==> config.mk <==
export PLATFORM = ihp-sg13g2
export DESIGN_NAME = sp_mem_arbiter_flat
export DESIGN_NICKNAME = d
export VERILOG_FILES = /design/src/rtl/sp_mem_arbiter_if.sv /design/src/rtl/sp_mem_arbiter.sv /design/src/flat_wrapper.sv
export SDC_FILE = /design/constraint.sdc
export NUM_CORES = 1
export LEC_CHECK = 0
export ABC_CLOCK_PERIOD_IN_PS = 1800
export BUFFER_PORTS_ARGS = -buffer_cell sg13g2_buf_4
export CORE_ASPECT_RATIO = 1.4
export CORE_UTILIZATION = 52
export DETAILED_ROUTE_END_ITERATION = 8
export GPL_TIMING_DRIVEN = 0
export HOLD_SLACK_MARGIN = 0.15
export PLACE_DENSITY = 0.88
export SLEW_MARGIN = 15
export SYNTH_ARGS = -nofsm -noshare
export SYNTH_HDL_FRONTEND = slang
export SYNTH_SLANG_ARGS = --single-unit
==> constraint.sdc <==
create_clock -name clk_i -period 1.8 [get_ports clk_i]
set_clock_uncertainty 0.2 [all_clocks]
set_input_delay 0.36 -clock clk_i [delete_from_list [all_inputs] [get_ports clk_i]]
set_output_delay 0.36 -clock clk_i [all_outputs]
set_load 0.01 [all_outputs]
==> src/rtl/sp_mem_arbiter_if.sv <==
// sp_mem_arbiter_if
// Bundles the per-channel requester buses and the shared memory port of
// sp_mem_arbiter. The arbiter connects through the slave modport; whatever
// drives the channels and models the memory uses the master modport.
interface sp_mem_arbiter_if #(
  parameter int NUM_CH     = 2,
  parameter int ADDR_WIDTH = 16,
  parameter int DATA_WIDTH = 32
);

  // Requester side: one req/wr/addr/wdata set per channel, shared rdata.
  logic [NUM_CH-1:0]                 ch_req_i;
  logic [NUM_CH-1:0]                 ch_wr_i;
  logic [NUM_CH-1:0][ADDR_WIDTH-1:0] ch_addr_i;
  logic [NUM_CH-1:0][DATA_WIDTH-1:0] ch_wdata_i;
  logic [DATA_WIDTH-1:0]             ch_rdata_o;
  logic [NUM_CH-1:0]                 ch_ack_o;

  // Shared single-ported memory side.
  logic                              mem_req_o;
  logic                              mem_wr_o;
  logic [ADDR_WIDTH-1:0]             mem_addr_o;
  logic [DATA_WIDTH-1:0]             mem_wdata_o;
  logic [DATA_WIDTH-1:0]             mem_rdata_i;
  logic                              mem_ack_i;

  // Status.
  logic                              busy_o;
  logic                              timeout_o;

  // Arbiter view.
  modport slave (
    input  ch_req_i, ch_wr_i, ch_addr_i, ch_wdata_i,
    input  mem_rdata_i, mem_ack_i,
    output ch_rdata_o, ch_ack_o,
    output mem_req_o, mem_wr_o, mem_addr_o, mem_wdata_o,
    output busy_o, timeout_o
  );

  // Environment view: requesters plus memory.
  modport master (
    output ch_req_i, ch_wr_i, ch_addr_i, ch_wdata_i,
    output mem_rdata_i, mem_ack_i,
    input  ch_rdata_o, ch_ack_o,
    input  mem_req_o, mem_wr_o, mem_addr_o, mem_wdata_o,
    input  busy_o, timeout_o
  );

endinterface

==> src/rtl/sp_mem_arbiter.sv <==
// sp_mem_arbiter
// Round-robin arbiter that merges NUM_CH req/ack memory requesters (imem,
// dmem, later DMA) onto one shared single-ported memory port. Exactly one
// transaction is in flight; the winner's request fields are latched so the
// memory side stays stable no matter what the channel does afterwards.
//
// Flow: IDLE -> ISSUE -> RESP -> IDLE (minimum 3 cycles per transaction).
//
// Optional build macro: SP_MEM_ARB_TIMEOUT_EN
//   When defined, an ISSUE phase lasting TIMEOUT_CYCLES cycles without
//   mem_ack_i is force-completed: the channel receives its ack with zero
//   read data and timeout_o raised. When undefined, ISSUE waits forever
//   and timeout_o is tied low.
//
// ADDR_WIDTH / DATA_WIDTH defaults mirror the processor core's bus widths;
// override them from the core package at instantiation.
module sp_mem_arbiter #(
  parameter int NUM_CH         = 2,
  parameter int ADDR_WIDTH     = 16,
  parameter int DATA_WIDTH     = 32,
  parameter int TIMEOUT_CYCLES = 256
) (
  input  logic            clk_i,
  input  logic            rst_i,
  sp_mem_arbiter_if.slave bus
);

  // Grant index width; a single channel still gets a 1-bit (constant 0) index.
  localparam int IDX_W = (NUM_CH > 1) ? $clog2(NUM_CH) : 1;

  // Reject nonsensical configurations at elaboration time.
  if (NUM_CH < 1 || TIMEOUT_CYCLES < 2) begin : g_bad_params
    $error("sp_mem_arbiter: NUM_CH must be >= 1 and TIMEOUT_CYCLES >= 2");
  end

  typedef enum logic [1:0] {
    ST_IDLE  = 2'd0,
    ST_ISSUE = 2'd1,
    ST_RESP  = 2'd2
  } state_t;

  state_t                  state_reg;
  state_t                  state_next;

  logic [IDX_W-1:0]        rr_reg;        // first channel considered next time
  logic [IDX_W-1:0]        winner;        // combinational pick in IDLE
  logic [IDX_W-1:0]        grant_reg;     // channel owning the current transaction

  logic                    wr_reg;
  logic [ADDR_WIDTH-1:0]   addr_reg;
  logic [DATA_WIDTH-1:0]   wdata_reg;
  logic [DATA_WIDTH-1:0]   rdata_reg;
  logic                    tmo_flag_reg;  // current RESP is a forced completion

  logic                    any_req;
  logic                    start_issue;   // IDLE and someone is asking
  logic                    mem_done;      // memory acknowledged during ISSUE
  logic                    timed_out;     // ISSUE budget exhausted this cycle
  logic                    finish_issue;  // leaving ISSUE this cycle

  assign any_req      = |bus.ch_req_i;
  assign start_issue  = (state_reg == ST_IDLE) && any_req;
  assign mem_done     = (state_reg == ST_ISSUE) && bus.mem_ack_i;
  assign finish_issue = mem_done || timed_out;

  // ---------------------------------------------------------------------
  // Round-robin selection and pointer
  // ---------------------------------------------------------------------
  if (NUM_CH == 1) begin : g_single
    // Only one requester: grant and pointer are constant zero.
    assign winner = '0;
    assign rr_reg = '0;
  end else begin : g_multi
    localparam int SUM_W = IDX_W + 1;

    logic [SUM_W-1:0] cand;
    logic             found;
    logic [IDX_W-1:0] grant_inc;

    // Scan channels starting at the pointer, wrapping modulo NUM_CH; the
    // first requester found wins.
    always_comb begin
      winner = rr_reg;
      found  = 1'b0;
      cand   = '0;
      for (int i = 0; i < NUM_CH; i++) begin
        cand = {1'b0, rr_reg} + SUM_W'(i);
        if (cand >= SUM_W'(NUM_CH)) begin
          cand = cand - SUM_W'(NUM_CH);
        end
        if (!found && bus.ch_req_i[cand[IDX_W-1:0]]) begin
          winner = cand[IDX_W-1:0];
          found  = 1'b1;
        end
      end
    end

    // Channel after the current grant, wrapping at NUM_CH-1.
    always_comb begin
      grant_inc = grant_reg + IDX_W'(1);
      if (grant_reg == IDX_W'(NUM_CH - 1)) begin
        grant_inc = '0;
      end
    end

    // Pointer moves past the served channel on every completion (normal or
    // forced), so a channel that re-requests at once cannot win twice in a
    // row while another channel is waiting.
    always_ff @(posedge clk_i) begin
      if (rst_i) begin
        rr_reg <= '0;
      end else if (finish_issue) begin
        rr_reg <= grant_inc;
      end
    end
  end

  // ---------------------------------------------------------------------
  // Optional ISSUE timeout
  // ---------------------------------------------------------------------
`ifdef SP_MEM_ARB_TIMEOUT_EN
  localparam int CNT_W = $clog2(TIMEOUT_CYCLES + 1);
  localparam logic [CNT_W-1:0] CNT_LAST = CNT_W'(TIMEOUT_CYCLES - 1);

  logic [CNT_W-1:0] tmo_cnt_reg;

  // Counts ISSUE cycles already spent; cleared on the way into ISSUE.
  always_ff @(posedge clk_i) begin
    if (rst_i) begin
      tmo_cnt_reg <= '0;
    end else if (start_issue) begin
      tmo_cnt_reg <= '0;
    end else if (state_reg == ST_ISSUE) begin
      tmo_cnt_reg <= tmo_cnt_reg + CNT_W'(1);
    end
  end

  // Fires in the last allowed ISSUE cycle only when no ack arrived, so an
  // ack in that final cycle still completes normally.
  assign timed_out = (state_reg == ST_ISSUE) && !bus.mem_ack_i &&
                     (tmo_cnt_reg == CNT_LAST);
`else
  assign timed_out = 1'b0;
`endif

  // ---------------------------------------------------------------------
  // Control FSM
  // ---------------------------------------------------------------------

  // State register.
  always_ff @(posedge clk_i) begin
    if (rst_i) begin
      state_reg <= ST_IDLE;
    end else begin
      state_reg <= state_next;
    end
  end

  // Next-state decode: grant, wait for the memory, then one ack cycle.
  always_comb begin
    state_next = state_reg;
    case (state_reg)
      ST_IDLE: begin
        if (any_req) begin
          state_next = ST_ISSUE;
        end
      end
      ST_ISSUE: begin
        if (finish_issue) begin
          state_next = ST_RESP;
        end
      end
      ST_RESP: begin
        state_next = ST_IDLE;
      end
      default: begin
        state_next = ST_IDLE;
      end
    endcase
  end

  // ---------------------------------------------------------------------
  // Datapath
  // ---------------------------------------------------------------------

  // Latch the winner's request at grant time and capture the response on
  // completion; a reset discards any latched request.
  always_ff @(posedge clk_i) begin
    if (rst_i) begin
      grant_reg    <= '0;
      wr_reg       <= 1'b0;
      addr_reg     <= '0;
      wdata_reg    <= '0;
      rdata_reg    <= '0;
      tmo_flag_reg <= 1'b0;
    end else begin
      if (start_issue) begin
        grant_reg    <= winner;
        wr_reg       <= bus.ch_wr_i[winner];
        addr_reg     <= bus.ch_addr_i[winner];
        wdata_reg    <= bus.ch_wdata_i[winner];
        tmo_flag_reg <= 1'b0;
      end
      if (mem_done) begin
        rdata_reg <= bus.mem_rdata_i;
      end else if (timed_out) begin
        rdata_reg    <= '0;
        tmo_flag_reg <= 1'b1;
      end
    end
  end

  // Memory port: request and write strobe only while issuing; address and
  // data come straight from the latched copy.
  assign bus.mem_req_o   = (state_reg == ST_ISSUE);
  assign bus.mem_wr_o    = (state_reg == ST_ISSUE) && wr_reg;
  assign bus.mem_addr_o  = addr_reg;
  assign bus.mem_wdata_o = wdata_reg;

  // Requester side: shared read data, one-hot ack during RESP.
  assign bus.ch_rdata_o = rdata_reg;
  assign bus.busy_o     = (state_reg != ST_IDLE);
  assign bus.timeout_o  = (state_reg == ST_RESP) && tmo_flag_reg;

  for (genvar gi = 0; gi < NUM_CH; gi++) begin : g_ack
    assign bus.ch_ack_o[gi] = (state_reg == ST_RESP) && (grant_reg == IDX_W'(gi));
  end

endmodule
==> src/flat_wrapper.sv <==
// flat-port wrapper written by rule: the top's interface ports become plain ports
module sp_mem_arbiter_flat 
#(
  parameter int NUM_CH         = 2,
  parameter int ADDR_WIDTH     = 16,
  parameter int DATA_WIDTH     = 32,
  parameter int TIMEOUT_CYCLES = 256
)
  (clk_i, rst_i, bus_ch_req_i, bus_ch_wr_i, bus_ch_addr_i, bus_ch_wdata_i, bus_mem_rdata_i, bus_mem_ack_i, bus_ch_rdata_o, bus_ch_ack_o, bus_mem_req_o, bus_mem_wr_o, bus_mem_addr_o, bus_mem_wdata_o, bus_busy_o, bus_timeout_o);
  sp_mem_arbiter_if #(.NUM_CH(NUM_CH), .ADDR_WIDTH(ADDR_WIDTH), .DATA_WIDTH(DATA_WIDTH)) bus_i ();
  input  logic clk_i;
  input  logic rst_i;
  input wire logic [$bits(bus_i.ch_req_i)-1:0] bus_ch_req_i;
  input wire logic [$bits(bus_i.ch_wr_i)-1:0] bus_ch_wr_i;
  input wire logic [$bits(bus_i.ch_addr_i)-1:0] bus_ch_addr_i;
  input wire logic [$bits(bus_i.ch_wdata_i)-1:0] bus_ch_wdata_i;
  input wire logic [$bits(bus_i.mem_rdata_i)-1:0] bus_mem_rdata_i;
  input wire logic [$bits(bus_i.mem_ack_i)-1:0] bus_mem_ack_i;
  output wire logic [$bits(bus_i.ch_rdata_o)-1:0] bus_ch_rdata_o;
  output wire logic [$bits(bus_i.ch_ack_o)-1:0] bus_ch_ack_o;
  output wire logic [$bits(bus_i.mem_req_o)-1:0] bus_mem_req_o;
  output wire logic [$bits(bus_i.mem_wr_o)-1:0] bus_mem_wr_o;
  output wire logic [$bits(bus_i.mem_addr_o)-1:0] bus_mem_addr_o;
  output wire logic [$bits(bus_i.mem_wdata_o)-1:0] bus_mem_wdata_o;
  output wire logic [$bits(bus_i.busy_o)-1:0] bus_busy_o;
  output wire logic [$bits(bus_i.timeout_o)-1:0] bus_timeout_o;
  assign bus_i.ch_req_i = bus_ch_req_i;
  assign bus_i.ch_wr_i = bus_ch_wr_i;
  assign bus_i.ch_addr_i = bus_ch_addr_i;
  assign bus_i.ch_wdata_i = bus_ch_wdata_i;
  assign bus_i.mem_rdata_i = bus_mem_rdata_i;
  assign bus_i.mem_ack_i = bus_mem_ack_i;
  assign bus_ch_rdata_o = bus_i.ch_rdata_o;
  assign bus_ch_ack_o = bus_i.ch_ack_o;
  assign bus_mem_req_o = bus_i.mem_req_o;
  assign bus_mem_wr_o = bus_i.mem_wr_o;
  assign bus_mem_addr_o = bus_i.mem_addr_o;
  assign bus_mem_wdata_o = bus_i.mem_wdata_o;
  assign bus_busy_o = bus_i.busy_o;
  assign bus_timeout_o = bus_i.timeout_o;
  sp_mem_arbiter #(.NUM_CH(NUM_CH), .ADDR_WIDTH(ADDR_WIDTH), .DATA_WIDTH(DATA_WIDTH), .TIMEOUT_CYCLES(TIMEOUT_CYCLES)) u_core (.clk_i(clk_i), .rst_i(rst_i), .bus(bus_i));
endmodule
==> flow_summary_export.csv, run 1 <==
group,metric,value,unit
place,gp_congestion,0.5787,
clock_network,cts_hold_buf,163,
die,die_w,136.4,um
yosys,syn_area_per_cell,16.91,um^2
place,hpwl,18200,um
clock_network,post-cts-setup-buffer-count,0,
die,io_pins,221,
yosys,synth_top_area_share,55.60,%
yosys,synth-seq-area-share,55.60,%
die,num_rows,37,
status,error,"[ERROR DPL-0038] Utilization greater than 100%, impossible to legalize",
yosys,synth_ff_type,"dfrbpq_1",
clock_network,numCtsBuffers,17,
yosys,synthCells,443,
clock_network,clk_path_buf_depth,2,
yosys,synth_commonest_cells,"nand2_1, dfrbpq_1, a21oi_1, inv_1, a221oi_1",
yosys,yosys_warnings,1,
die,die_h,177,um
yosys,synth_top_cell_by_area,"dfrbpq_1",
place,dp_slack,0.05685,ns
clock_network,post_cts_resized,0,
yosys,ys_types,25,
place,portBuffers,218,
yosys,synthesis.area,7490,um^2
yosys,ys_ff_latch,85,
status,haltStage,"4_1_cts",
status,outcome,"aborted with a tool error",
clock_network,clkSinkCount,85,
die,start_util,53.13,%
yosys,synth_most_common_cell,"nand2_1",
clock_network,cts_root_buffer,"buf_8",
yosys,ys_top_cells_by_area,"dfrbpq_1, nand2_1, a21oi_1, a221oi_1, inv_1",
clock_network,htree_num_levels,4,
-- stage by stage --
step	instances	area [um^2]
2_1_floorplan	527	8099
3_3_place_gp	745	11260
3_5_place_dp	781	11530
-- cells by family after synthesis --
family,count (synthesis),share of synthesized area [%]
buffers and inverters,92,11.07
other,2,0.1938
DFF,85,55.60
muxes,1,0.2422
AOI/OAI and AO/OA,134,19.91
and+or+nand+nor,129,12.98
==> inputs of run 2 (changes only) <==
--- a/config.mk
+++ b/config.mk
@@ -7,12 +7,10 @@
 export LEC_CHECK = 0
 export ABC_CLOCK_PERIOD_IN_PS = 1800
 export BUFFER_PORTS_ARGS = -buffer_cell sg13g2_buf_4
-export CORE_ASPECT_RATIO = 1.4
-export CORE_UTILIZATION = 52
+export CORE_UTILIZATION = 40
 export DETAILED_ROUTE_END_ITERATION = 8
 export GPL_TIMING_DRIVEN = 0
-export HOLD_SLACK_MARGIN = 0.15
-export PLACE_DENSITY = 0.88
+export PLACE_DENSITY_LB_ADDON = 0.15
 export SLEW_MARGIN = 15
 export SYNTH_ARGS = -nofsm -noshare
 export SYNTH_HDL_FRONTEND = slang
==> run 2 against run 1 <==
  * Synthesized cell count is the same
  * Area after synthesis is the same
  * The flow now finishes, with violations (max-fanout violations)
==> flow_summary_export.csv, run 2 <==
group,metric,value,unit
die,num_rows,35,
die,die_h,171.8,um
global_route,grt_max_degree,17,
setup_path,cp_slowest_stage_delay,0.22,ns
sta,drv_fanout,1,
setup_path,path_class,"reg -> reg",
clock_network,post_cts_resized,0,
die,io_pins,221,
layout,n_antenna_cell,0,
setup_path,crit_required,1.77,ns
yosys,synth_most_common_cell,"nand2_1",
layout,multi_input_area,2482,um^2
layout,final_cell_mix,"buf_4, nand2_1, dfrbpq_1, tiehi, a21oi_1",
status,outcome,"finished, violations left",
yosys,synthesis.area,7490,um^2
setup_path,endpoint_kind,"flip-flop",
global_route,grt_pass1_vias,4731,
yosys,synthCells,443,
die,core_area,18040,um^2
sta,final.setup.tns,0,ns
clock_network,numCtsBuffers,17,
layout,layout_commonest_cell,"buf_4",
sta,slew_viol_final,0,
setup_path,slowest_stage,"dfrbpq_1",
clock_network,clkSinkCount,85,
power,power.leakage,0.4408,uW
layout,syn_to_final_growth,74.95,%
worst_hold_path,hold_path_class,"in -> reg",
setup_path,worstSetupStartpointType,"flip-flop",
clock_network,cts_root_buffer,"buf_4",
yosys,ys_types,25,
sta,setup_violations,0,
layout,register_area,4164,um^2
sta,worstMarginPinSlew,0.2305,ns
route,vias_per_cell,5.050,
route,drt_pass1_iterations,4,
route,drtIter0Drc,232,
sta,finalHoldViolCount,0,
yosys,ys_top_cells_by_area,"dfrbpq_1, nand2_1, a21oi_1, a221oi_1, inv_1",
die,die_w,171.8,um
yosys,yosys_warnings,1,
die,dieArea,29530,um^2
place,dpl_cell_area,11530,um^2
sta,slew_headroom,90.81,%
global_route,grt_usage,10.44,%
layout,stdcell_area,13100,um^2
route,wl,22820,um
sta,min_period,1.620,ns
route,drc,0,
setup_path,arrival,1.59,ns
yosys,synth_top_cell_by_area,"dfrbpq_1",
status,violations,"max-fanout violations",
clock_network,clk_path_buf_depth,2,
clock_network,htree_num_levels,4,
layout,drive_gt1_share,30.18,%
sta,rsz0062_at_grt,"no",
place,gp_congestion,0.5659,
setup_path,cp_top_family,"buffers and inverters",
yosys,synth_ff_type,"dfrbpq_1",
die,start_util,41.53,%
die,taps,0,
power,p_per_area,378.4,nW/um^2
route,postRouteAntennaNets,0,
flow_run,max_cap_viol_count,0,
route,vias,4434,
clock_network,tritoncts,"done",
global_route,grt_pass1_wl,34010,um
layout,fillers,786,
yosys,synth-seq-area-share,55.60,%
global_route,gr-total-overflow,0,
yosys,synth_commonest_cells,"nand2_1, dfrbpq_1, a21oi_1, inv_1, a221oi_1",
yosys,synth_top_area_share,55.60,%
clock_network,clk_pin_slew,0.04,ns
sta,max_freq,617.3,MHz
place,portBuffers,218,
yosys,ys_ff_latch,85,
clock_network,worstSkewPairLatency,0.33,ns
yosys,syn_area_per_cell,16.91,um^2
setup_path,critPathBufInv,4,
sta,period_share,90.00,%
setup_path,r2r_slack,0.18,ns
layout,layout.nets,1004,
global_route,antenna_found_initial,0,
setup_path,cp_max_fo,8,
power,ir_drop,0.008052,V
route,post_drt_wl_per_cell,25.99,um
setup_path,path_cells,"or2_1 > or2_1 > buf_4 > buf_1 > buf_8 > buf_1 > a21oi_1 > a221oi_1",
place,hpwl,17760,um
[run 2: kinds of logic after synthesis]
group / Yosys count / share of synthesized area [%]
multiplexers: 1 / 0.2422
buffers and inverters: 92 / 11.07
AND/OR/NAND/NOR: 129 / 12.98
AO/OA/AOI/OAI: 134 / 19.91
flip-flops: 85 / 55.60
other: 2 / 0.1938
[run 2: worst min-delay path: stages]
cell and delay (ns):
buf_4 0.06, nand2_1 0.03, a221oi_1 0.06
[run 2: per-stage QoR]
stage | hold WS (ns) | util, % | total power (uW) | cells | setup WS, ns
2_1_floorplan | 0.08058 | - | 3178 | 527 | 0.5149
4_1_cts | 0.0002875 | 71.93 | 4979 | 870 | 0.1589
5_1_grt | 0.001230 | 72.66 | 5158 | 878 | 0.04526
3_5_place_dp | 0.09378 | 63.90 | 3671 | 781 | 0.01695
3_3_place_gp | 0.08926 | 62.45 | 3615 | 745 | 0.3491
6_report | 0.01346 | 72.66 | 4958 | 878 | 0.1801
[run 2: final timing paths]
| path | start | to | cells after the start |
|---|---|---|---|
| worst max register to register | u_core.state_reg[0] | u_core.bus.mem_wdata_o[22] | 8 |
| worst min register to register | u_core.bus.ch_rdata_o[21] | u_core.bus.ch_rdata_o[21] | 2 |
| worst max-delay path | u_core.state_reg[0] | u_core.bus.mem_wdata_o[22] | 8 |
| worst min-delay path | bus_ch_addr_i[3] | u_core.bus.mem_addr_o[3] | 3 |
[run 2: area by class of cell]
| class | count | area share (%) |
|---|---|---|
| Sequential cell | 85 | 31.78 |
| Clock buffer | 17 | 2.991 |
| Timing Repair Buffer | 323 | 34.74 |
| Multi-Input combinational cell | 264 | 18.94 |
| Buffer | 41 | 4.209 |
| Tie cell | 86 | 4.763 |
| Inverter | 51 | 2.119 |
| Clock inverter | 11 | 0.4569 |
[run 2: report_power, final]
part           internal [uW]  total (uW)  switching, uW
sequential              2750        2810           56.9
combinational            538         936            398
clock                    688        1210            522
[run 2: repair_timing]
| action | CTS | global route |
|---|---|---|
| hold buffers | 61 | 8 |
| hold endpoints to repair | 61 | 8 |
| setup buffers | 0 | 0 |
[run 2: routing by layer]
layer	GRT usage, %	wire length, um
Metal2	27.56	12710
Metal3	15.49	9544
Metal4	0	570
Metal5	0	0
Power figures use the tool's default switching activity.
==> inputs of run 3 (changes only) <==
--- a/config.mk
+++ b/config.mk
@@ -8,9 +8,11 @@
 export ABC_CLOCK_PERIOD_IN_PS = 1800
 export BUFFER_PORTS_ARGS = -buffer_cell sg13g2_buf_4
 export CORE_UTILIZATION = 40
+export CTS_CLUSTER_SIZE = 6
 export DETAILED_ROUTE_END_ITERATION = 8
 export GPL_TIMING_DRIVEN = 0
 export PLACE_DENSITY_LB_ADDON = 0.15
+export SETUP_SLACK_MARGIN = 0.4
 export SLEW_MARGIN = 15
 export SYNTH_ARGS = -nofsm -noshare
 export SYNTH_HDL_FRONTEND = slang
==> run 3 against run 2 <==
  * The run still ends with max-fanout violations unresolved
  * Via count grew 0.29%
  * Clock power is essentially flat
  * Sequential share of layout area shrank 0.45 points
  * Critical path type is now reg -> out
  * Critical endpoint is now bus_mem_wr_o
  * Largest power group unchanged
==> flow_summary_export.csv, run 3 (synthesis gave the netlist of run 2 again) <==
group,metric,value,unit
setup_path,cp_max_fo,4,
power,total_power,4997,uW
layout,final_cell_mix,"buf_4, nand2_1, tiehi",
sta,slew_headroom,91.00,%
setup_path,r2r_end,"u_core.bus.mem_wdata_o[22]",
sta,finalHoldViolCount,0,
sta,setup_violations,0,
route,wl,23010,um
sta,max_freq,695.5,MHz
power,power.leakage,0.4337,uW
layout,syn_to_final_growth,77.59,%
worst_hold_path,hold_path_class,"in -> reg",
clock_network,clk_pin_slew,0.04,ns
setup_path,crit_end,"bus_mem_wr_o",
setup_path,cp_slowest_stage_delay,0.20,ns
place,portBuffers,218,
layout,layout_commonest_cell,"buf_4",
route,vias_per_cell,5.025,
setup_path,path_class,"reg -> out",
status,violations,"max-fanout violations",
setup_path,critPathBufInv,1,
sta,drv_fanout,1,
setup_path,cp_top_family,"simple AND/OR/NAND/NOR gates",
route,post_drt_wl_per_cell,26.00,um
global_route,antenna_found_initial,0,
setup_path,critPathLaunch,"u_core.state_reg[0]",
die,taps,0,
sta,worstMarginPinSlew,0.2258,ns
setup_path,arrival,0.88,ns
clock_network,clk_path_buf_depth,2,
setup_path,worstSetupStartpointType,"flip-flop",
clock_network,htree_num_levels,4,
sta,min_period,1.438,ns
die,die_h,171.8,um
route,drc,0,
setup_path,crit_required,1.24,ns
place,dp_slack,0.01695,ns
clock_network,cts_root_buffer,"buf_4",
sta,slew_viol_final,0,
power,p_per_area,375.7,nW/um^2
sta,holdWs,0.01284,ns
setup_path,slowest_stage,"dfrbpq_2",
route,drtIter0Drc,243,
die,dieArea,29530,um^2
die,core_area,18040,um^2
global_route,grt_usage,10.46,%
status,outcome,"finished, violations left",
die,start_util,41.53,%
route,postRouteAntennaNets,0,
power,ir_drop,0.004817,V
clock_network,clkSinkCount,85,
setup_path,endpoint_kind,"primary output",
setup_path,r2r_slack,0.47,ns
sta,fin_ws,0.3622,ns
setup_path,crit_cells,3,
layout,drive_gt1_share,32.54,%
global_route,grt_pass1_wl,34110,um
place,hpwl,17760,um
clock_network,numCtsBuffers,17,
clock_network,tritoncts,"done",
layout,layout.nets,1011,
place,gp_congestion,0.5659,
clock_network,worstSkewPairLatency,0.33,ns
sta,period_share,79.88,%
global_route,grt_pass1_vias,4749,
setup_path,path_cells,"nor2b_2 > and2_1 > buf_8",
global_route,gr-total-overflow,0,
route,vias,4447,
route,drt_pass1_iterations,4,
setup_path,rr_worst_depth,6,
flow_run,max_cap_viol_count,0,
global_route,grt_max_degree,17,
die,io_pins,221,
layout,n_antenna_cell,0,
setup_path,crit-reg2reg-launch,"u_core.rr_reg",
die,die_w,171.8,um
die,num_rows,35,
sta,final.setup.tns,0,ns
sta,rsz0062_at_grt,"yes",
-- run 3: cell count changes in the layout (fill, tap and decap cells not counted) --
cell	delta
buf_2	+6
buf_8	+3
buf_1	-11
buf_4	+9
nor3_1	-2
nor2b_2	+1
nor2b_1	-1
nor3_2	+2
dfrbpq_1	-2
dfrbpq_2	+2
-- run 3: worst min path at each step --
stage	startpoint	to	depth (start not counted)
finish	bus_ch_addr_i[3]	u_core.bus.mem_addr_o[3]	3
global route	bus_ch_addr_i[1]	u_core.bus.mem_addr_o[1]	3
CTS	bus_ch_addr_i[7]	u_core.bus.mem_addr_o[7]	3
detailed placement	u_core.bus.ch_rdata_o[2]	u_core.bus.ch_rdata_o[2]	2
global placement	u_core.bus.ch_rdata_o[5]	u_core.bus.ch_rdata_o[5]	2
floorplan	u_core.wr_reg	u_core.wr_reg	2
-- run 3: final cells by class --
cell class              count  area [um^2]
fillers                   772         4734
plain buffers              41        553.4
tie cells                  86        624.2
clock inverters            11        59.88
clock buffers              17        391.9
repair buffers            330         4727
inverters                  51        277.6
flip-flops and latches     85         4168
multi-input cells         264         2500
-- run 3: report_power, final --
part | total [uW] | switching (uW) | internal [uW]
Clock | 1210 | 520 | 688
Combinational | 976 | 405 | 571
Sequential | 2810 | 56.9 | 2760
-- run 3: metrics by stage --
step	utilization (%)	cells	area, um^2
floorplan	-	527	8099
global placement	62.45	745	11260
detailed placement	63.90	781	11530
CTS	72.36	873	13050
global route	73.75	885	13300
finish	73.75	885	13300
-- run 3: worst reg2reg max path, stage by stage (launching register included) --
cell and delay, ns:
dfrbpq_1 0.20, a21oi_2 0.10, buf_1 0.10, buf_8 0.08, buf_1 0.17, nand2_1 0.13
a221oi_1 0.19
-- run 3: per-layer routing --
layer	GRT usage, %	wire (um)	up-vias
Metal1	-	-	2361
Metal2	27.65	12990	2008
Metal3	15.50	9564	78
Metal4	0	456	0
Metal5	0	0	-
-- run 3: timing repair --
| action | in CTS | in global routing |
|---|---|---|
| hold buffers | 61 | 8 |
| pin swaps | 3 | 6 |
| setup buffers | 3 | 4 |
| gates cloned | 0 | 0 |
| endpoints found under the setup margin | 63 | 62 |
| endpoints found under the hold margin | 61 | 8 |
| gates resized for setup | 17 | 20 |
==> inputs of run 4 (changes only) <==
--- a/config.mk
+++ b/config.mk
@@ -5,7 +5,8 @@
 export SDC_FILE = /design/constraint.sdc
 export NUM_CORES = 1
 export LEC_CHECK = 0
-export ABC_CLOCK_PERIOD_IN_PS = 1800
+export ABC_AREA = 1
+export ABC_CLOCK_PERIOD_IN_PS = 1400
 export BUFFER_PORTS_ARGS = -buffer_cell sg13g2_buf_4
 export CORE_UTILIZATION = 40
 export CTS_CLUSTER_SIZE = 6
==> constraint.sdc (replaced) <==
create_clock -name clk_i -period 1.4 [get_ports clk_i]
set_clock_uncertainty 0.2 [all_clocks]
set_input_delay 0.28 -clock clk_i [delete_from_list [all_inputs] [get_ports clk_i]]
set_output_delay 0.28 -clock clk_i [all_outputs]
set_load 0.01 [all_outputs]
==> run 4 against run 3 <==
  * The run still ends with max-fanout violations unresolved
  * Cell area increased by 36%
  * Area after synthesis increased by 18%
  * Register-to-register slack got worse by 0.40 ns
  * Combinational power increased by 150%
  * Hold slack improved by 0.0078 ns
  * Flip-flop and latch count unchanged
  * Count of clock-buffer cells in the layout unchanged
  * Wire length increased by 38%
==> flow_summary_export.csv, run 4 <==
group,metric,value,unit
setup_path,cp_slowest_stage_delay,0.18,ns
route,drc,0,
route,wl_metal3,11250,um
layout,stdcell_area,18100,um^2
route,wl,31710,um
place,dpl_cell_area,13140,um^2
layout,layout.nets,1240,
clock_network,worstSkewPairLatency,0.29,ns
layout,final_util,85.24,%
route,post_drt_wl_per_cell,28.47,um
route,postRouteAntennaNets,0,
layout,final_cell_mix,"buf_4, buf_1, buf_8",
layout,syn_to_final_growth,105.3,%
sta,min_period,1.329,ns
setup_path,rr_worst_depth,12,
sta,setup_violations,0,
die,core_area,21240,um^2
setup_path,slowest_stage,"dfrbpq_1",
yosys,synthCells,598,
die,start_util,41.52,%
yosys,synth_commonest_cells,"nand2_1, nor2b_1, inv_1, dfrbpq_1, a21oi_1",
status,violations,"max-fanout violations",
sta,max_freq,752.2,MHz
setup_path,r2r_slack,0.07,ns
global_route,gr-total-overflow,0,
sta,slew_viol_final,0,
die,taps,0,
yosys,synthesis.area,8816,um^2
yosys,yosys_warnings,1,
route,vias_per_cell,5.105,
clock_network,cts_root_buffer,"buf_8",
clock_network,clkSinkCount,85,
global_route,grt_pass1_wl,43020,um
setup_path,endpoint_kind,"flip-flop",
place,dp_slack,-0.4181,ns
route,top_layer,"Metal4",
worst_hold_path,worstHoldStart,"bus_mem_ack_i",
layout,drive_gt1_share,52.15,%
flow_run,max_cap_viol_count,0,
place,gp_congestion,0.5717,
yosys,syn_area_per_cell,14.74,um^2
die,die_w,183.5,um
route,routedLengthmetal2,18960,um
sta,worstMarginPinSlew,0.2901,ns
clock_network,tritoncts,"done",
setup_path,path_cells,"buf_8 > nor2_2 > o21ai_1 > buf_8 > inv_8 > buf_16 > buf_16 > buf_16 > buf_16 > nand2_2 > nor2b_2 > nor2b_2",
power,p_per_area,484.3,nW/um^2
die,dieArea,33660,um^2
global_route,grt_max_degree,17,
layout,n_antenna_cell,0,
setup_path,crit_required,1.38,ns
clock_network,htree_num_levels,4,
sta,fin_ws,0.07063,ns
die,die_h,183.5,um
status,outcome,"finished, violations left",
yosys,ys_types,25,
yosys,ys_ff_latch,85,
power,total_power,8767,uW
clock_network,clk_path_buf_depth,2,
global_route,grt_pass1_vias,5792,
setup_path,r2r_end,"u_core.bus.mem_wdata_o[17]",
route,wl_metal4,1511,um
setup_path,worstSetupStartpointType,"flip-flop",
setup_path,crit-reg2reg-launch,"u_core.state_reg[1]",
global_route,grt_usage,11.45,%
global_route,antenna_found_initial,0,
place,portBuffers,218,
yosys,synth_most_common_cell,"nand2_1",
clock_network,clk_pin_slew,0.03,ns
setup_path,cp_max_fo,8,
clock_network,numCtsBuffers,17,
setup_path,critPathLaunch,"u_core.state_reg[1]",
route,drt_pass1_iterations,5,
setup_path,crit_end,"u_core.bus.mem_wdata_o[17]",
yosys,synth_ff_type,"dfrbpq_1",
route,vias,5687,
route,drtIter0Drc,384,
power,ir_drop,0.02239,V
power,power.leakage,0.4663,uW
die,num_rows,38,
yosys,synth_top_cell_by_area,"dfrbpq_1",
yosys,synth_top_area_share,47.23,%
sta,rsz0062_at_grt,"yes",
setup_path,arrival,1.31,ns
yosys,ys_top_cells_by_area,"dfrbpq_1, nor2b_1, a21oi_1, nand2_1, inv_1",
layout,layout_commonest_cell,"buf_4",
sta,drv_fanout,1,
worst_hold_path,hold_path_class,"in -> reg",
place,hpwl,19370,um
setup_path,cp_common_cell,"buf_16",
die,io_pins,221,
sta,period_share,94.95,%
sta,slew_headroom,88.43,%
setup_path,path_class,"reg -> reg",
sta,finalHoldViolCount,0,
yosys,synth-seq-area-share,47.23,%
## run 4: cell types whose count changed in the layout (fill, tap and decap cells not counted), moves of 74 or more
cell | before | now
buf_1 | 40 | 114
buf_8 | 30 | 107
buf_4 | 230 | 146
dfrbpq_1 | 83 | 6
dfrbpq_2 | 2 | 79
nand2_1 | 112 | 33
## run 4: kinds of logic after synthesis
| family | count (synthesis) | synth area share, % |
|---|---|---|
| flip-flops | 85 | 47.23 |
| AND/OR/NAND/NOR | 259 | 25.50 |
| other | 2 | 0.1646 |
| buffers and inverters | 134 | 14.96 |
| AO/OA/AOI/OAI | 118 | 12.14 |
## run 4: per-stage QoR
stage | instances | TNS (ns) | hold WS [ns]
after global placement | 900 | 0 | 0.09583
after global routing | 1114 | 0 | 0.009050
after detailed placement | 940 | -17.86 | 0.1050
after CTS | 1086 | 0 | 0.01531
after floorplan | 682 | 0 | 0.07114
final | 1114 | 0 | 0.02065
## run 4: worst max-delay path, delay by kind of cell, from the launching register on
kind,cells,cell delay (ns)
compound gates,1,0.09
buf+inv,7,0.50
flops,1,0.18
simple gates,4,0.25
## run 4: timing repair
| action | 4_1_cts | 5_1_grt |
|---|---|---|
| setup buffers | 86 | 28 |
| pin swaps | 8 | 12 |
| resized for setup | 331 | 83 |
| cloned | 0 | 0 |
| hold endpoints to repair | 32 | 0 |
| endpoints found under the setup margin | 169 | 170 |
| hold buffers | 32 | 0 |
## run 4: layer usage
| layer | GRT usage, % | vias to the layer above |
|---|---|---|
| Metal4 | 0.1731 | 0 |
| Metal2 | 32.28 | 2603 |
| Metal3 | 15.31 | 212 |
| Metal1 | - | 2872 |
| Metal5 | 0 | - |
## run 4: how the worst min path moves through the flow
stage                               end  slack [ns]  cells after the start
global route        u_core.state_reg[0]       0.009                      4
CTS                 u_core.state_reg[0]        0.02                      4
detailed placement        u_core.rr_reg        0.10                      1
floorplan                 u_core.rr_reg        0.07                      1
global placement          u_core.rr_reg         0.1                      1
finish              u_core.state_reg[0]        0.02                      4
## run 4: final cells by class
type                       count  area (um^2)
inverter                      88        526.2
clock buffer                  17        749.3
timing repair buffer         404         6659
fill                         646         3133
tie                           86        624.2
clock inverter                11        59.88
multi-input combinational    377         3979
buffer                        46         1198
sequential                    85         4307
## run 4: report_power, final
part,internal (uW),switching (uW)
registers,3630,124
logic,1540,889
clock network,1730,849
total,6910,1860
